==> src/rtl/urand_gen_if.sv <==
// ============================================================================
// urand_gen_if : request/seed/sample bundle for the urand_gen generator.
// Revision 1.0 | optional sample_cnt present under URAND_GEN_CNT_EN
// ============================================================================
`default_nettype none

interface urand_gen_if;
  logic        enable;
  logic        seed_load;
  logic [63:0] seed1;
  logic [63:0] seed2;
  logic        pushout;
  logic [63:0] U1;
  logic [63:0] U2;
`ifdef URAND_GEN_CNT_EN
  logic [31:0] sample_cnt;
`endif

  modport master (
    output enable, seed_load, seed1, seed2,
    input  pushout, U1, U2
`ifdef URAND_GEN_CNT_EN
    , input sample_cnt
`endif
  );

  modport slave (
    input  enable, seed_load, seed1, seed2,
    output pushout, U1, U2
`ifdef URAND_GEN_CNT_EN
    , output sample_cnt
`endif
  );
endinterface

`default_nettype wire

==> src/rtl/urand_gen.sv <==
// ============================================================================
// urand_gen : two xorshift64 generators feeding a 2-stage int-to-double path.
// Revision 1.0 | macro URAND_GEN_CNT_EN adds the 32-bit sample_cnt output
// ============================================================================
`default_nettype none

module urand_gen #(
  parameter logic [63:0] DEFAULT_SEED1 = 64'h9E3779B97F4A7C15,
  parameter logic [63:0] DEFAULT_SEED2 = 64'hD1B54A32D192ED03
) (
  input  logic        clk,
  input  logic        rst,
  urand_gen_if.slave  bus
);

  function automatic logic [63:0] xs64(input logic [63:0] x);
    logic [63:0] t;
    t = x ^ (x << 13);
    t = t ^ (t >> 7);
    t = t ^ (t << 17);
    return t;
  endfunction

  // The leading one becomes the implicit bit; everything below it is the fraction.
  function automatic logic [63:0] to_double(input logic [63:0] r);
    logic [6:0]  lz;
    logic [63:0] frac;
    lz = 7'd0;
    for (int i = 0; i < 64; i++) begin
      if (r[i]) lz = 7'(63 - i);
    end
    frac = r << (lz + 7'd1);
    return {1'b0, 11'd1022 - {4'd0, lz}, frac[63:12]};
  endfunction

  logic [63:0] r_x1, r_x2;
  logic [63:0] r_r1, r_r2;
  logic        r_v1;
  logic        r_pushout;
  logic [63:0] r_u1, r_u2;
`ifdef URAND_GEN_CNT_EN
  logic [31:0] r_cnt;
`endif

  logic [63:0] w_nx1, w_nx2;
  logic [63:0] w_u1, w_u2;
  logic        w_emit;

  assign w_nx1  = xs64(r_x1);
  assign w_nx2  = xs64(r_x2);
  assign w_u1   = to_double(r_r1);
  assign w_u2   = to_double(r_r2);
  assign w_emit = r_v1 && (r_r1 != 64'd0) && (r_r2 != 64'd0);

  always_ff @(posedge clk) begin
    if (!rst) begin
      r_x1      <= DEFAULT_SEED1;
      r_x2      <= DEFAULT_SEED2;
      r_r1      <= 64'd0;
      r_r2      <= 64'd0;
      r_v1      <= 1'b0;
      r_pushout <= 1'b0;
      r_u1      <= 64'd0;
      r_u2      <= 64'd0;
`ifdef URAND_GEN_CNT_EN
      r_cnt     <= 32'd0;
`endif
    end else if (bus.seed_load) begin
      // A zero seed would lock xorshift at zero forever, so substitute the default.
      r_x1      <= (bus.seed1 == 64'd0) ? DEFAULT_SEED1 : bus.seed1;
      r_x2      <= (bus.seed2 == 64'd0) ? DEFAULT_SEED2 : bus.seed2;
      r_v1      <= 1'b0;
      r_pushout <= 1'b0;
`ifdef URAND_GEN_CNT_EN
      r_cnt     <= 32'd0;
`endif
    end else begin
      if (bus.enable) begin
        r_x1 <= w_nx1;
        r_x2 <= w_nx2;
        r_r1 <= w_nx1;
        r_r2 <= w_nx2;
        r_v1 <= 1'b1;
      end else begin
        r_v1 <= 1'b0;
      end

      if (w_emit) begin
        r_u1      <= w_u1;
        r_u2      <= w_u2;
        r_pushout <= 1'b1;
`ifdef URAND_GEN_CNT_EN
        r_cnt     <= r_cnt + 32'd1;
`endif
      end else begin
        r_pushout <= 1'b0;
      end
    end
  end

  assign bus.pushout = r_pushout;
  assign bus.U1      = r_u1;
  assign bus.U2      = r_u2;
`ifdef URAND_GEN_CNT_EN
  assign bus.sample_cnt = r_cnt;
`endif

endmodule

`default_nettype wire

==> src/flat_wrapper.sv <==
// flat-port wrapper written by rule: the top's interface ports become plain ports
module urand_gen_flat 
#(
  parameter logic [63:0] DEFAULT_SEED1 = 64'h9E3779B97F4A7C15,
  parameter logic [63:0] DEFAULT_SEED2 = 64'hD1B54A32D192ED03
)
  (clk, rst, bus_enable, bus_seed_load, bus_seed1, bus_seed2, bus_pushout, bus_U1, bus_U2);
  urand_gen_if bus_i ();
  input  logic clk;
  input  logic rst;
  input wire logic [$bits(bus_i.enable)-1:0] bus_enable;
  input wire logic [$bits(bus_i.seed_load)-1:0] bus_seed_load;
  input wire logic [$bits(bus_i.seed1)-1:0] bus_seed1;
  input wire logic [$bits(bus_i.seed2)-1:0] bus_seed2;
  output wire logic [$bits(bus_i.pushout)-1:0] bus_pushout;
  output wire logic [$bits(bus_i.U1)-1:0] bus_U1;
  output wire logic [$bits(bus_i.U2)-1:0] bus_U2;
  assign bus_i.enable = bus_enable;
  assign bus_i.seed_load = bus_seed_load;
  assign bus_i.seed1 = bus_seed1;
  assign bus_i.seed2 = bus_seed2;
  assign bus_pushout = bus_i.pushout;
  assign bus_U1 = bus_i.U1;
  assign bus_U2 = bus_i.U2;
  urand_gen #(.DEFAULT_SEED1(DEFAULT_SEED1), .DEFAULT_SEED2(DEFAULT_SEED2)) u_core (.clk(clk), .rst(rst), .bus(bus_i));
endmodule
==> config.mk <==
export PLATFORM = asap7
export DESIGN_NAME = urand_gen_flat
export DESIGN_NICKNAME = d
export VERILOG_FILES = /design/src/rtl/urand_gen_if.sv /design/src/rtl/urand_gen.sv /design/src/flat_wrapper.sv
export SDC_FILE = /design/constraint.sdc
export NUM_CORES = 1
export LEC_CHECK = 0
export BUFFER_PORTS_ARGS = -buffer_cell BUFx2_ASAP7_75t_R
export CAP_MARGIN = 20
export CORE_UTILIZATION = 40
export CORNER = WC
export DETAILED_ROUTE_END_ITERATION = 8
export GPL_TIMING_DRIVEN = 0
export PLACE_DENSITY = 0.7
export SLEW_MARGIN = 20
export SYNTH_ARGS = -nofsm -noshare
export SYNTH_HDL_FRONTEND = slang
export SYNTH_SLANG_ARGS = --single-unit
==> constraint.sdc <==
# times in ps, capacitances in fF
create_clock -name clk -period 1082 [get_ports clk]
set_input_delay 108.2 -clock clk [delete_from_list [all_inputs] [get_ports clk]]
set_output_delay 108.2 -clock clk [all_outputs]
set_load 1 [all_outputs]
==> asap7_excerpts/config.mk <==
# Excerpt of asap7/config.mk
# The design's config.mk overrides what is set with ?=.
export DONT_USE_CELLS          = *x1p*_ASAP7* *xp*_ASAP7*
export DONT_USE_CELLS          += SDF* ICG*
export PLACE_DENSITY ?= 0.60
export MIN_ROUTING_LAYER       ?= M2
export MIN_CLK_ROUTING_LAYER   ?= M4
export MAX_ROUTING_LAYER       ?= M7
==> asap7_excerpts/tech.lef <==
# Excerpt of asap7/lef/asap7_tech_1x_201209.lef
LAYER M1
  TYPE ROUTING ;
  DIRECTION VERTICAL ;
  PITCH 0.036 ;
  WIDTH 0.018 ;
END M1
LAYER M2
  TYPE ROUTING ;
  DIRECTION HORIZONTAL ;
  WIDTH 0.018 ;
  PITCH 0.045 0.036 ;
END M2
LAYER M3
  TYPE ROUTING ;
  DIRECTION VERTICAL ;
  PITCH 0.036 ;
  WIDTH 0.018 ;
END M3
LAYER M4
  TYPE ROUTING ;
  DIRECTION HORIZONTAL ;
  PITCH 0.048 ;
  WIDTH 0.024 ;
END M4
LAYER M5
  TYPE ROUTING ;
  DIRECTION VERTICAL ;
  PITCH 0.048 ;
  WIDTH 0.024 ;
END M5
LAYER M6
  TYPE ROUTING ;
  DIRECTION HORIZONTAL ;
  PITCH 0.064 ;
  WIDTH 0.032 ;
END M6
LAYER M7
  TYPE ROUTING ;
  DIRECTION VERTICAL ;
  PITCH 0.064 ;
  WIDTH 0.032 ;
  TYPE ROUTING ;
  DIRECTION VERTICAL ;
END M7
# Excerpt of asap7/lef/asap7sc7p5t_28_R_1x_220121a.lef
SITE asap7sc7p5t
  CLASS CORE ;
  SIZE 0.054 BY 0.270 ;
END asap7sc7p5t
==> asap7_excerpts/setRC.tcl <==
# Excerpt of asap7/setRC.tcl
# Resistance in kohm and capacitance in fF, per um of wire. Final timing uses extracted values instead.
set_layer_rc -layer M2 -resistance 4.62311E-02 -capacitance 1.84542E-01
set_layer_rc -layer M3 -resistance 3.63251E-02 -capacitance 1.53955E-01
set_layer_rc -layer M4 -resistance 2.03083E-02 -capacitance 1.89434E-01
set_layer_rc -layer M5 -resistance 1.93005E-02 -capacitance 1.71593E-01
set_layer_rc -layer M6 -resistance 1.18619E-02 -capacitance 1.76146E-01
set_layer_rc -layer M7 -resistance 1.25311E-02 -capacitance 1.47030E-01
set_wire_rc -signal -resistance 3.23151E-02 -capacitance 1.73323E-01
set_wire_rc -clock -resistance 5.13971E-02 -capacitance 1.44549E-01
==> asap7_excerpts/cells.lib <==
/* Parts of the Liberty data used for synthesis and timing (excerpt, values as in the source). It
   holds, for a selection of cell families, the type with the most instances after synthesis (run
   1). It also covers part of the worst setup path after synthesis (run 1). Some of that path's arcs
   have their delay table, with only the index points near the path's slews and loads. Where several
   tables fit an arc's edges, the slowest sets its delay; tables that set no delay on this path are
   left out. Further tables are examples, with their first few index points only. All files have the
   units and conditions of the first. Everything else is left out. */
/* asap7/lib/NLDM/asap7sc7p5t_AO_RVT_SS_nldm_211120.lib.gz */
library (asap7sc7p5t_AO_RVT_SS_nldm_211120) {
  delay_model : table_lookup;
  capacitive_load_unit (1,ff);
  leakage_power_unit : "1pW";
  time_unit : "1ps";
  voltage_unit : "1V";
  nom_temperature : 100;
  nom_voltage : 0.63;
  operating_conditions (PVT_0P63V_100C) {
    process : 1;
    temperature : 100;
    voltage : 0.63;
  }
  lu_table_template (delay_template_7x7_x1) {
    variable_1 : input_net_transition;
    variable_2 : total_output_net_capacitance;
  }
  cell (AO22x1_ASAP7_75t_R) {
    area : 0.13122;
    pin (Y) {
      direction : output;
      function : "(A1 * A2) + (B1 * B2)";
      timing () {
        related_pin : "B1";
        timing_sense : positive_unate;
        timing_type : combinational;
        when : "(!A1 * A2 * B2)";
        cell_fall (delay_template_7x7_x1) {
          index_1 ("10, 20, 40, 80");
          index_2 ("0.72, 1.44");
          values ( \
            "38.6059, 43.6592", \
            "41.4585, 46.5315", \
            "47.8539, 52.953", \
            "58.5757, 63.8016" \
          );
        }
      }
    }
    pin (A1) {
      direction : input;
      capacitance : 0.347415;
    }
    pin (A2) {
      direction : input;
      capacitance : 0.380679;
    }
    pin (B1) {
      direction : input;
      capacitance : 0.36981;
    }
    pin (B2) {
      direction : input;
      capacitance : 0.395381;
    }
  }
}
/* asap7/lib/NLDM/asap7sc7p5t_INVBUF_RVT_SS_nldm_220122.lib.gz */
library (asap7sc7p5t_INVBUF_RVT_SS_nldm_211120) {
  lu_table_template (delay_template_7x7_x1) {
    variable_1 : input_net_transition;
    variable_2 : total_output_net_capacitance;
  }
  cell (BUFx2_ASAP7_75t_R) {
    area : 0.0729;
    leakage_power () {
      value : 1885.9;
    }
    pin (Y) {
      direction : output;
      function : "A";
    }
    pin (A) {
      direction : input;
      capacitance : 0.5065;
    }
  }
  cell (BUFx3_ASAP7_75t_R) {
    area : 0.08748;
    pin (Y) {
      direction : output;
      function : "A";
      timing () {
        related_pin : "A";
        timing_sense : positive_unate;
        timing_type : combinational;
        cell_rise (delay_template_7x7_x1) {
          index_1 ("10, 20, 40, 80");
          index_2 ("2.88, 5.76, 11.52");
          values ( \
            "27.1437, 33.8478, 46.5008", \
            "30.8771, 37.5719, 50.2205", \
            "37.6256, 44.2903, 56.9299", \
            "47.4832, 54.324, 67.0602" \
          );
        }
      }
    }
    pin (A) {
      direction : input;
      capacitance : 0.587707;
    }
  }
}
/* asap7/lib/NLDM/asap7sc7p5t_OA_RVT_SS_nldm_211120.lib.gz */
library (asap7sc7p5t_OA_RVT_SS_nldm_211120) {
  lu_table_template (delay_template_7x7_x1) {
    variable_1 : input_net_transition;
    variable_2 : total_output_net_capacitance;
  }
  cell (OA21x2_ASAP7_75t_R) {
    area : 0.10206;
    pin (Y) {
      direction : output;
      function : "(A1 * B) + (A2 * B)";
      timing () {
        related_pin : "A1";
        timing_sense : positive_unate;
        timing_type : combinational;
        cell_rise (delay_template_7x7_x1) {
          index_1 ("10, 20");
          index_2 ("1.44, 2.88, 5.76");
          values ( \
            "31.7284, 37.5386, 47.669", \
            "35.1807, 40.9632, 51.1013" \
          );
        }
      }
    }
    pin (A1) {
      direction : input;
      capacitance : 0.513005;
    }
    pin (A2) {
      direction : input;
      capacitance : 0.542924;
    }
    pin (B) {
      direction : input;
      capacitance : 0.531608;
    }
  }
}
/* asap7/lib/NLDM/asap7sc7p5t_SEQ_RVT_SS_nldm_220123.lib */
library (asap7sc7p5t_SEQ_RVT_SS_nldm_220123) {
  power_lut_template (passive_power_template_7x1) {
    variable_1 : input_transition_time;
  }
  cell (DFFHQNx1_ASAP7_75t_R) {
    area : 0.2916;
    leakage_power () {
      value : 3148.24;
    }
    pin (QN) {
      direction : output;
      function : "IQN";
    }
    pin (CLK) {
      direction : input;
      capacitance : 0.446638;
      internal_power () {
        when : "(!D * !QN)";
        fall_power (passive_power_template_7x1) {
          index_1 ("5, 10, 20");
          values ( \
            "0.451302, 0.449199, 0.445102" \
          );
        }
      }
    }
    pin (D) {
      direction : input;
      capacitance : 0.524726;
    }
    ff (IQN,IQNN) {
      clocked_on : "CLK";
      next_state : "!D";
    }
  }
}
/* asap7/lib/NLDM/asap7sc7p5t_SIMPLE_RVT_SS_nldm_211120.lib.gz */
library (asap7sc7p5t_SIMPLE_RVT_SS_nldm_211120) {
  lu_table_template (delay_template_7x7_x1) {
    variable_1 : input_net_transition;
    variable_2 : total_output_net_capacitance;
  }
  power_lut_template (power_template_7x7_x1) {
    variable_1 : input_transition_time;
    variable_2 : total_output_net_capacitance;
  }
  cell (AND2x2_ASAP7_75t_R) {
    area : 0.08748;
    leakage_power () {
      value : 2258.46;
    }
    pin (Y) {
      direction : output;
      function : "(A * B)";
      timing () {
        related_pin : "A";
        timing_sense : positive_unate;
        timing_type : combinational;
        cell_fall (delay_template_7x7_x1) {
          index_1 ("40, 80, 160");
          index_2 ("1.44, 2.88");
          values ( \
            "42.3114, 47.0452", \
            "54.4402, 59.4088", \
            "70.7507, 76.2048" \
          );
        }
      }
      internal_power () {
        related_pin : "B";
        rise_power (power_template_7x7_x1) {
          index_1 ("5, 10, 20");
          index_2 ("1.44, 2.88");
          values ( \
            "0.138848, 0.144898", \
            "0.13715, 0.142799", \
            "0.133599, 0.138831" \
          );
        }
      }
    }
    pin (A) {
      direction : input;
      capacitance : 0.447496;
    }
    pin (B) {
      direction : input;
      capacitance : 0.490388;
    }
  }
  cell (NAND2x1_ASAP7_75t_R) {
    area : 0.08748;
    pin (Y) {
      direction : output;
      function : "(!A) + (!B)";
      timing () {
        related_pin : "B";
        timing_sense : negative_unate;
        timing_type : combinational;
        cell_rise (delay_template_7x7_x1) {
          index_1 ("10, 20, 40");
          index_2 ("0.72, 1.44, 2.88");
          values ( \
            "13.9611, 18.9133, 28.3629", \
            "17.548, 22.3197, 31.8669", \
            "23.1055, 29.3877, 39.2225" \
          );
        }
      }
    }
    pin (A) {
      direction : input;
      capacitance : 0.924899;
    }
    pin (B) {
      direction : input;
      capacitance : 0.924444;
    }
  }
}
# == Yosys cells after proc, flatten, opt, wreduce, memory -nomap -nowiden ==
# Cells that the tools add are included.
# classes
bitwise_logic,8
n_eq_ne,0
div,0
add_sub_neg,4
n_mux,136
shifts,2
multipliers,0
n_reduce_logical,10
n_lt_le_gt_ge,0
# ops
cell,count
2-to-1 mux 7 bit,63
2-to-1 mux 6 bit,65
2-to-1 mux 64 bit,6
XOR 64 bit,4
logical NOT 64 bit,2
nonzero test 64 bit,2
left shift 64 x 7 -> 64 bit,2
XOR 64 x 57 -> 64 bit,2
"subtractor 10 x 6 -> 11 bit, first input constant",1
"subtractor 10 x 7 -> 11 bit, first input constant",1
"adder 6 x 1 -> 7 bit, second input constant",1
"adder 7 x 1 -> 7 bit, second input constant",1
AND reduction 2 bit,2
logical AND 1 bit,2
2-to-1 mux 1 bit,2
inverter 1 bit,2
nonzero test 2 bit,1
OR reduction 2 bit,1
# word_totals
out_inout_bits,129
rom_bits,0
wordCells,168
latchBits,0
n_memories,0
regBits,384
mem_bits_rw,0
in_bits,132

# == Longest topological paths before layout ==
# Gate-level depths: netlist (run 1).
# depth
depth_word,66
ltp_mapped,24
depth_no_buf,19

# == Least setup slack after synthesis (run 1) ==
# No wires, ideal clock.
# synth_path
path_type,register to register
start,register u_core.r_r1[0]
end,"register u_core.r_u1[20], in the netlist u_core.bus.U1[20]"
t_required_ps,1053.8
period_less_slack_ps,1038.4
arrival_time_ps,1010.2
stages_incl_launch_ff,23
setup_time_ps,28.2
setup_slack_ps,43.6
cell_sequence,DFFHQNx1 -> AND2x2 -> OA211x2 -> OA211x2 -> OA211x2 -> OA211x2 -> OA211x2 -> OA211x2 -> OA211x2 -> OAI21x1 -> AO21x2 -> AO21x2 -> AO211x2 -> BUFx3 -> BUFx3 -> BUFx3 -> AOI22x1 -> OR3x1 -> AO22x1 -> AO221x1 -> NAND2x1 -> OA211x2 -> OA21x2
# synth_via
elab_chain_cells,66
elab_cells_between_ends,70
classes_between,add/sub (1); shift (1); mux (64); reduce/logical (4)
# synth_lines
element,line,rtl
start: declaration,urand_gen.sv:37,"logic [63:0] r_r1, r_r2;"
start signal: assignment,urand_gen.sv:81,r_r1 <= w_nx1;
2-to-1 mux 6 bit (64 in a row),urand_gen.sv:30,if (r[i]) lz = 7'(63 - i);
adder 6 x 1 -> 7 bit,urand_gen.sv:32,frac = r << (lz + 7'd1);
left shift 64 x 7 -> 64 bit,urand_gen.sv:32,
end signal: assignment,urand_gen.sv:89,r_u1 <= w_u1;
end: declaration,urand_gen.sv:40,"logic [63:0] r_u1, r_u2;"
# Several ways; a longest one is shown, not always the timed one.
# A chain may end at the register's enable or synchronous reset.

# == Worst setup path in the final report (run 1) ==
# layout_path
start,register u_core.r_r1[1]
end,"register u_core.r_u1[34], in the netlist u_core.bus.U1[34]"
# layout_via
elab_chain_cells,65
elab_cells_between_ends,69
classes_between,add/sub (1); shift (1); mux (63); reduce/logical (4)
# layout_lines
element,line
2-to-1 mux 6 bit (63 in a row),urand_gen.sv:30
adder 6 x 1 -> 7 bit,urand_gen.sv:32
left shift 64 x 7 -> 64 bit,urand_gen.sv:32
# Several ways; a longest one is shown, not always the timed one.

# == Use of the excerpt's cells after synthesis (run 1) ==
# synth_cells_by_type
lib_cell,count,total_area_um2
BUFx2,404,29.452
DFFHQNx1,377,109.933
AND2x2,345,30.181
OA21x2,333,33.986
NAND2x1,262,22.920
AO22x1,124,16.271
BUFx3,16,1.400
types not in the excerpt (34),2105,227.229
all cells,3966,471.371

# == Cell delays on the worst setup path before layout (run 1) ==
# No wires, ideal clock.
# synth_path_start
path_type,register to register
launch_clk_at_ps,0.0
# synth_path_arcs
lib_cell,arc,edges,input_transition_ps,load_cap_fF,arc_delay_ps
DFFHQNx1,CLK->QN,rise->fall,0.0,4.41,98.6
AND2x2,A->Y,fall->fall,69.1,1.00,49.6
OA211x2,A2->Y,fall->fall,15.4,0.48,47.3
OA211x2,A2->Y,fall->fall,19.7,0.48,48.3
OA211x2,A2->Y,fall->fall,19.8,0.48,48.3
OA211x2,A2->Y,fall->fall,19.8,0.48,48.3
OA211x2,A2->Y,fall->fall,19.6,0.48,48.3
OA211x2,A2->Y,fall->fall,19.6,0.48,48.3
OA211x2,A2->Y,fall->fall,19.6,0.87,49.9
OAI21x1,A2->Y,fall->rise,21.6,1.54,24.5
AO21x2,A1->Y,rise->rise,36.7,1.55,37.6
AO21x2,A2->Y,rise->rise,19.8,2.13,36.8
AO211x2,A2->Y,rise->rise,23.8,1.09,41.4
BUFx3,A->Y,rise->rise,19.6,5.03,35.7
BUFx3,A->Y,rise->rise,30.1,8.00,45.9
BUFx3,A->Y,rise->rise,44.0,6.93,47.8
AOI22x1,A1->Y,rise->fall,39.3,0.51,17.4
OR3x1,C->Y,fall->fall,26.6,1.46,53.1
AO22x1,B1->Y,fall->fall,26.3,0.45,41.6
AO221x1,C->Y,fall->fall,15.1,1.69,54.0
NAND2x1,B->Y,fall->rise,28.9,0.36,17.3
OA211x2,B->Y,rise->rise,23.8,0.51,39.7
OA21x2,A1->Y,rise->rise,16.6,0.52,30.3
# synth_path_end
arrival_time_ps,1010.2
t_required_ps,1053.8
setup_slack_ps,43.6

==> out/results.txt, run 1 <==
Status: finished with violations
Failing checks: negative setup slack
Crit path kind: reg2reg
DRC errors left: 0
Reg2reg path depth: 22
Yosys synthesis warning count: 1
Simple-Gate Fraction of Synth Area: 24.5%
Core box area: 1170 um^2
R2r setup slk: -9 ps
Die width: 36.3 um
Max-slew violation count: 0
HP Class: in2reg
Initial DRC count: 1122
Mapped Cells: 3966
Cell taking the most area after synthesis: DFFHQNx1
Async S/R FF share, synth: 0%
CTS Buf Count: 23
DR vias/cell: 8.82
Row cnt: 126
Largest net degree at the start of global routing: 25
Nets@finish: 4456
Most common cell after layout, fill and taps aside: BUFx2
Final hold viol count: 0
Post-DP Area: 499 um^2
Final setup fails: 4
Slew HR: 55.8%
Largest family of logic cells by synthesized area: compound AO/OA/AOI/OAI gates
Design area: 519 um^2
Crit end category: flip-flop
Clock sink count: 377
Share of layout cells above drive strength 1: 49.0%
Ranking of synthesized cells by area: DFFHQNx1, XNOR2x2, OA21x2
Worst Path Max Fanout: 7
Clock tree from TritonCTS: done
Final Cycle Share: 101%
Grt total ovfl: 0
Htree depth: 1
Main synth FF type: DFFHQNx1
Post-synthesis xor/xnor area fraction: 11.5%
Post-cts hold buffer count: 0
Setup Skew: 17.8 ps
Cell Area, Synth: 471 um^2
Post-route ant nets: 0
I/O pins: 261
Final GP Congestion: 0.649
Max cap viols: 0
Vias in the first global route: 33600
Initial Util: 40.4%
Hold path cells: 3
First-pass GRT wire length: 21.6 mm
Hold Path Sink: u_core.r_x2[7]
RSZ-0062 raised after global routing: yes
Antenna Cells: 0
R2r endpoint: u_core.bus.U1[34]
Area growth from synthesis to layout: 10.1%
Critical Path Start Type: flip-flop
Final HPWL DP: 12.7 mm
Most frequent cells in the layout: BUFx2, DFFHQNx1, AND2x2, OA21x2, INVx1
Compound-Gate Fraction of Synth Area: 31.4%
Via total after detailed routing: 41100
Layout Utilization: 44.5%
Tmin final: 1091 ps
PortBufs: 256
Area fraction of the dominant cell type after synthesis: 23.3%
Req. time, crit path: 1215 ps
CTS Buffer Depth: 3
Reg-to-Reg Start: u_core.r_r1[1]
WP data arrival: 1224 ps
GRT Util Overall: 13.5%
HP Start: bus_seed2[7]
Die height: 36.3 um
Seq cells post-synth: 377
Worst-Skew Late Latency: 149 ps
Cell variety after synth: 41
DRT Pass-1 Iters: 4
Adder-cell share of the synthesized area: 0%
Syn avg cell area: 0.119 um^2
Clock transition at path regs: 27 ps
PnR worst setup slack: -9.03 ps
Final WL: 15.6 mm
CTS root buf: BUFx8
Die Area: 1320 um^2
Actual slew at the worst max-slew pin: 141 ps
Seq/Total Area, Yosys: 23.3%
Fmax: 917 MHz
Wire length per cell: 3.36 um
==> final cells by class <==
cell class / count / area, um^2
repair buffers: 331 / 24.7
multi-input cells: 2870 / 318
fillers: 5973 / 648
plain buffers: 420 / 33.3
inverters: 297 / 13.0
tie cells: 4 / 0.175
flip-flops and latches: 377 / 110
clock buffers: 28 / 7.74
clock inverters: 14 / 2.54
well taps: 316 / 9.21
==> metrics by stage <==
stage	hold slack, ps	cells	TNS (ps)	worst slack (ps)
floorplan	73.9	3969	0	43.6
global placement	76.6	4541	-3086	-72.5
detailed placement	78.0	4541	-3189	-70.0
CTS	11.5	4618	-1.17	-1.17
global route	12.1	4657	-161	-25.4
finish	19.1	4657	-24.2	-9.03
==> cell families (layout without fill, tap and decap cells) <==
kind of cell | after synthesis | count (layout)
buffers and inverters | 718 | 1090
other | 1 | 4
flip-flops | 377 | 377
XOR/XNOR | 337 | 337
AND/OR/NAND/NOR | 1280 | 1280
AO/OA/AOI/OAI | 1253 | 1253
==> critical path, stage by stage, from the launching register on <==
cell and delay, ps:
DFFHQNx1 92, AND2x2 43, OA211x2 49, OA211x2 50
OA211x2 49, OA211x2 49, OA211x2 50, OA211x2 50
OA211x2 51, OAI21x1 28, AO21x2 41, AO21x2 39
AO211x2 56, BUFx6f 42, BUFx4 48, OA211x2 44
AO211x2 42, AO22x1 40, AOI221x1 28, OA21x2 48
OR3x1 48, OA211x2 55, BUFx2 30
==> how the worst max path moves through the flow <==
stage | to | depth (start not counted) | slack [ps] | start
2_1_floorplan | u_core.bus.U1[20] | 22 | 44 | u_core.r_r1[0]
3_3_place_gp | u_core.bus.U1[16] | 20 | -72 | u_core.r_r1[0]
3_5_place_dp | u_core.bus.U1[19] | 23 | -70 | u_core.r_r1[0]
4_1_cts | u_core.bus.U1[30] | 22 | -1 | u_core.r_r1[1]
5_1_grt | u_core.bus.U1[34] | 22 | -25 | u_core.r_r1[1]
6_report | u_core.bus.U1[34] | 22 | -9 | u_core.r_r1[1]
==> flip-flops by register name, indices dropped and copies added (netlist names) <==
name                count
u_core.r_r2            64
u_core.r_v1             1
u_core.bus.pushout      1
u_core.r_r1            64
u_core.bus.U1          60
u_core.r_x1            64
u_core.bus.U2          59
u_core.r_x2            64
==> timing repair <==
action,4_1_cts,5_1_grt
endpoints found under the setup margin,99,77
pin swaps,10,48
hold endpoints to repair,0,0
setup buffers,35,36
resized for setup,47,68
gates cloned,0,4
==> cell usage after synthesis (5+ instances only) <==
| cell | n |
|---|---|
| OAI21x1 | 72 |
| AO21x1 | 227 |
| OA222x2 | 9 |
| XNOR2x2 | 260 |
| AND5x1 | 5 |
| AO211x2 | 10 |
| BUFx3 | 16 |
| AND2x2 | 345 |
| AO221x1 | 57 |
| OAI22x1 | 21 |
| OA211x2 | 152 |
| DFFHQNx1 | 377 |
| OA31x2 | 14 |
| NOR2x1 | 160 |
| XOR2x2 | 76 |
| OR5x1 | 18 |
| OA33x2 | 18 |
| AOI21x1 | 47 |
| AND4x1 | 94 |
| OA22x2 | 18 |
| AO222x2 | 9 |
| AOI22x1 | 51 |
| BUFx2 | 404 |
| NAND2x1 | 262 |
| AOI221x1 | 17 |
| OR4x1 | 91 |
| OR3x1 | 137 |
| OA21x2 | 333 |
| AND3x1 | 106 |
| OR2x2 | 60 |
| INVx1 | 297 |
| AO32x1 | 48 |
| AO22x1 | 124 |
| AOI211x1 | 22 |
==> per-layer routing <==
layer | wire, um | GRT usage (%) | part of all wire, %
M2 | 5730 | 34.2 | 37
M3 | 6930 | 25.2 | 44
M4 | 2550 | 4.18 | 16
M5 | 409 | 2.09 | 2.6
M6 | 8 | 0 | 0.051
M7 | 0 | 0 | 0
Power of run 1 is left out: the tool's default activity adds up to more than one toggle a clock period on the data nets, which glitch-free logic cannot reach.
==> run 2: changes to the inputs <==
==> constraint.sdc (replaced) <==
# times in ps, capacitances in fF
create_clock -name clk -period 1300 [get_ports clk]
set_input_delay 130 -clock clk [delete_from_list [all_inputs] [get_ports clk]]
set_output_delay 130 -clock clk [all_outputs]
set_load 1 [all_outputs]
==> run 2 against run 1 <==
  * The run now ends clean
  * Sequential share of layout area grew 0.38 points
  * Clock skew shrank 1.4 ps
  * Global-route usage fell by 0.052 points
  * Worst hold slack improved by 23 ps
  * Critical path type unchanged
  * Largest cell class unchanged
==> out/results.txt, run 2 (synthesis gave the netlist of run 1 again) <==
Crit path kind: reg2reg (unchanged)
Die height: 36.3 um (unchanged)
Crit end category: flip-flop (unchanged)
HP Class: in2reg (unchanged)
Area growth from synthesis to layout: 8.12% (was 10.1%)
GRT Util Overall: 13.4% (was 13.5%)
PortBufs: 256 (unchanged)
Vias in the first global route: 33200 (was 33600)
CTS Buffer Depth: 3 (unchanged)
Final setup fails: 0 (was 4)
Initial DRC count: 1012 (was 1122)
Post-CTS setup buffers: 0 (was 35)
Htree depth: 1 (unchanged)
Post-route setup TNS: 0 ps (was -24.2 ps)
WP data arrival: 1317 ps (was 1224 ps)
Final HPWL DP: 12.7 mm (unchanged)
Status: finished, final reports clean (was finished with violations)
Fmax: 839 MHz (was 917 MHz)
Clock transition at path regs: 27 ps (about the same)
Final WL: 15.5 mm (was 15.6 mm)
Slew HR: 46.0% (was 55.8%)
R2r setup slk: 109 ps (was -9 ps)
Initial Util: 40.4% (unchanged)
Die Area: 1320 um^2 (unchanged)
Final GP Congestion: 0.649 (unchanged)
Worst Path Max Fanout: 10 (was 7)
Clock tree from TritonCTS: done (unchanged)
Core box area: 1170 um^2 (unchanged)
Most frequent cells in the layout: BUFx2, DFFHQNx1, AND2x2, OA21x2, INVx1 (unchanged)
Req. time, crit path: 1426 ps (was 1215 ps)
Wire length per cell: 3.38 um (was 3.36 um)
Worst-Skew Late Latency: 148 ps (was 149 ps)
Critical Path Start Type: flip-flop (unchanged)
Row cnt: 126 (unchanged)
DRT Pass-1 Iters: 5 (was 4)
Fillers: 5998 (was 5973)
Actual slew at the worst max-slew pin: 173 ps (was 141 ps)
Final hold viol count: 0 (unchanged)
CTS Buf Count: 23 (unchanged)
First-pass GRT wire length: 21.5 mm (was 21.6 mm)
CTS root buf: BUFx8 (unchanged)
DP Worst Slack: 148 ps (was -70.0 ps)
RSZ-0062 raised after global routing: no (was yes)
Tmin final: 1191 ps (was 1091 ps)
Die width: 36.3 um (unchanged)
Post-route ant nets: 0 (unchanged)
Share of layout cells above drive strength 1: 47.5% (was 49.0%)
DRC errors left: 0 (unchanged)
Setup Skew: 16.4 ps (was 17.8 ps)
DR vias/cell: 8.85 (was 8.82)
Largest net degree at the start of global routing: 25 (unchanged)
Clock sink count: 377 (unchanged)
PnR worst setup slack: 109 ps (was -9.03 ps)
# resized after CTS: 0 (was 47)
Antenna Cells: 0 (unchanged)
Nets@finish: 4382 (was 4456)
Final Cycle Share: 91.6% (was 101%)
Grt total ovfl: 0 (unchanged)
Max cap viols: 0 (unchanged)
Most common cell after layout, fill and taps aside: BUFx2 (unchanged)
Max-slew violation count: 0 (unchanged)
Post-cts hold buffer count: 0 (unchanged)
I/O pins: 261 (unchanged)
Via total after detailed routing: 40600 (was 41100)
[run 2: metal layers]
layer | track usage (%) | vias up | routed length, um
M1 | - | 14500 | -
M2 | 34.3 | 22000 | 5820
M3 | 25.2 | 3869 | 6880
M4 | 3.93 | 268 | 2430
M5 | 2.04 | 12 | 376
M6 | 0 | 0 | 11
M7 | 0 | - | 0
[run 2: stage by stage]
step | std cells | utilization, % | hold WS (ps) | area (um^2)
detailed placement | 4541 | 42.8 | 78.0 | 499
global route | 4583 | 43.7 | 33.9 | 510
CTS | 4583 | 43.7 | 33.3 | 510
floorplan | 3969 | - | 73.9 | 472
finish | 4583 | 43.7 | 41.9 | 510
global placement | 4541 | 42.8 | 76.6 | 499
[run 2: area by class of cell]
cell class	count	area [um^2]	area share, %
tie	4	0.175	0.0343
clock buffer	28	7.74	1.52
inverter	297	13.0	2.55
tap	316	9.21	1.81
sequential	377	110	21.6
multi-input combinational	2870	317	62.3
timing repair buffer	256	18.7	3.66
clock inverter	14	2.54	0.498
buffer	421	31.0	6.08
[run 2: path summary, 6_finish.rpt]
kind	to	startpoint	cells past startpoint
worst max-delay path	u_core.bus.U1[16]	u_core.r_r1[0]	20
worst min-delay path	u_core.r_x2[7]	bus_seed2[7]	3
worst min register to register	u_core.bus.U1[15]	u_core.bus.U1[15]	1
worst max register to register	u_core.bus.U1[16]	u_core.r_r1[0]	20
[run 2: worst max-delay path, stage by stage (launching register included)]
cell and delay [ps]:
DFFHQNx1 125, AND2x2 58, OA211x2 49, OA211x2 50
OA211x2 49, OA211x2 49, OA211x2 50, OA211x2 51
OA211x2 52, OAI21x1 30, AO21x2 43, AO21x2 39
AOI211x1 84, OR3x2 92, BUFx6f 42, OA21x2 52
AO21x1 43, AO32x1 74, AOI21x1 50, AO21x1 58
OAI22x1 25
Power of run 2 is left out for the same reason.
==> run 3: changes to the inputs <==
--- a/config.mk
+++ b/config.mk
@@ -9,6 +9,7 @@
 export CAP_MARGIN = 20
 export CORE_UTILIZATION = 40
 export CORNER = WC
+export CTS_BUF_LIST = BUFx4_ASAP7_75t_R BUFx8_ASAP7_75t_R BUFx16f_ASAP7_75t_R
 export DETAILED_ROUTE_END_ITERATION = 8
 export GPL_TIMING_DRIVEN = 0
 export PLACE_DENSITY = 0.7
==> run 3 against run 2 <==
  * Clock skew is 0.97 ps higher
  * Die area is the same
  * Clock-buffer cell count fell by 3
  * Flip-flop and latch count did not move
  * Worst hold slack got worse by 0.93 ps
  * Fmax fell by 0.45%
  * Via count about the same
  * Sequential share of layout area about the same
  * Non-clock buffer count did not move
  * Critical endpoint unchanged
==> out/results.txt, run 3 (synthesis gave the netlist of run 1 again) <==
Largest stage delay, worst path: 124 ps (was 125 ps)
Setup Skew: 17.4 ps (was 16.4 ps)
Most common cell after layout, fill and taps aside: BUFx2 (unchanged)
Vias in the first global route: 33200 (about the same)
Actual slew at the worst max-slew pin: 175 ps (was 173 ps)
Post-route ant nets: 0 (unchanged)
Placed cell count: 4541 (unchanged)
HP Class: in2reg (unchanged)
Worst-Skew Late Latency: 149 ps (was 148 ps)
Reg-to-Reg Start: u_core.r_r1[0] (unchanged)
WP data arrival: 1322 ps (was 1317 ps)
Fmax: 836 MHz (was 839 MHz)
Fillers: 5997 (was 5998)
Post-CTS setup buffers: 0 (unchanged)
HP Start: bus_seed2[7] (unchanged)
Fin cells: 4583 (unchanged)
RSZ-0062 raised after global routing: no (unchanged)
Die width: 36.3 um (unchanged)
Critical Path Start Type: flip-flop (unchanged)
DRT Pass-1 Iters: 5 (unchanged)
Setup crit start: u_core.r_r1[0] (unchanged)
Post-route setup TNS: 0 ps (unchanged)
# resized after CTS: 0 (unchanged)
Design area: 509 um^2 (was 510 um^2)
Htree depth: 1 (unchanged)
Final setup fails: 0 (unchanged)
CP cell instances: AND2x2, OA211x2, OA211x2, OA211x2, OA211x2, OA211x2, OA211x2, OA211x2, OAI21x1, AO21x2, AO21x2, AOI211x1, OR3x2, BUFx6f, OA21x2, AO21x1, AO32x1, AOI21x1, AO21x1, OAI22x1 (unchanged)
Post-DP Area: 499 um^2 (unchanged)
Row cnt: 126 (unchanged)
Status: finished, final reports clean (unchanged)
Cell family with most CP delay: compound AO/OA/AOI/OAI gates (unchanged)
PortBufs: 256 (unchanged)
Grt total ovfl: 0 (unchanged)
First-pass GRT wire length: 21.5 mm (about the same)
Final GP Congestion: 0.649 (unchanged)
DRC errors left: 0 (unchanged)
Clock tree from TritonCTS: done (unchanged)
DR vias/cell: 8.85 (about the same)
WP buf/inv: 1 (unchanged)
Max-slew violation count: 0 (unchanged)
I/O pins: 261 (unchanged)
Crit path kind: reg2reg (unchanged)
Area growth from synthesis to layout: 8.05% (was 8.12%)
Clock transition at path regs: 27 ps (about the same)
Final Cycle Share: 92.1% (was 91.6%)
Clock sink count: 377 (unchanged)
PnR worst setup slack: 103 ps (was 109 ps)
Core box area: 1170 um^2 (unchanged)
CTS Buffer Depth: 3 (unchanged)
CP max stage cell: DFFHQNx1 (unchanged)
Final hold viol count: 0 (unchanged)
Final WL: 15.5 mm (about the same)
Wire length per cell: 3.38 um (about the same)
Nets@finish: 4382 (unchanged)
Largest net degree at the start of global routing: 25 (unchanged)
Antenna Cells: 0 (unchanged)
Die height: 36.3 um (unchanged)
Most frequent cells in the layout: BUFx2, DFFHQNx1, AND2x2, OA21x2, INVx1 (unchanged)
Initial DRC count: 1082 (was 1012)
Worst Path Max Fanout: 10 (unchanged)
Tmin final: 1197 ps (was 1191 ps)
Post-cts hold buffer count: 0 (unchanged)
Crit end category: flip-flop (unchanged)
Die Area: 1320 um^2 (unchanged)
GRT Util Overall: 13.4% (about the same)
CP most frequent cell: OA211x2 (unchanged)
Via total after detailed routing: 40600 (about the same)
CTS root buf: BUFx8 (unchanged)
Slew HR: 45.2% (was 46.0%)
Initial Util: 40.4% (unchanged)
Req. time, crit path: 1426 ps (about the same)
Share of layout cells above drive strength 1: 47.5% (unchanged)
CTS Buf Count: 23 (unchanged)
DP Worst Slack: 148 ps (unchanged)
Max cap viols: 0 (unchanged)
Final HPWL DP: 12.7 mm (unchanged)
[run 3: worst paths after layout]
check / to / slack, ps / cells past startpoint
hold reg to reg: u_core.bus.U1[15] / 78 / 1
setup reg to reg: u_core.bus.U1[16] / 103 / 20
setup / recovery: u_core.bus.U1[16] / 103 / 20
hold / removal: u_core.r_x2[7] / 41 / 3
[run 3: worst register-to-register path, stage delays in order, from the launching register on]
cell	delay, ps
DFFHQNx1	124
AND2x2	59
OA211x2	49
OA211x2	50
OA211x2	49
OA211x2	49
OA211x2	50
OA211x2	50
OA211x2	51
OAI21x1	30
AO21x2	43
AO21x2	39
AOI211x1	85
OR3x2	93
BUFx6f	43
OA21x2	52
AO21x1	44
AO32x1	74
AOI21x1	53
AO21x1	62
OAI22x1	26
[run 3: stage by stage]
step | hold slack [ps] | utilization [%]
global route | 33.9 | 43.7
finish | 40.9 | 43.7
floorplan | 73.9 | -
CTS | 33.3 | 43.7
global placement | 76.6 | 42.8
detailed placement | 78.0 | 42.8
[run 3: layout make-up]
| cell class | instances | area, um^2 | area share (%) |
|---|---|---|---|
| repair buffers | 256 | 18.7 | 3.66 |
| clock buffers | 25 | 7.22 | 1.42 |
| tie cells | 4 | 0.175 | 0.0344 |
| well taps | 316 | 9.21 | 1.81 |
| flip-flops and latches | 377 | 110 | 21.6 |
| multi-input cells | 2870 | 317 | 62.3 |
| clock inverters | 17 | 2.71 | 0.532 |
| plain buffers | 421 | 31.0 | 6.09 |
| inverters | 297 | 13.0 | 2.55 |
[run 3: routing by layer]
metal | track usage [%] | vias to the layer above | wire length (um)
M7 | 0 | - | 0
M3 | 25.1 | 3809 | 6860
M2 | 34.3 | 22000 | 5760
M1 | - | 14500 | -
M6 | 0 | 0 | 10
M4 | 3.93 | 276 | 2480
M5 | 2.04 | 12 | 376
Power of run 3 is left out for the same reason.
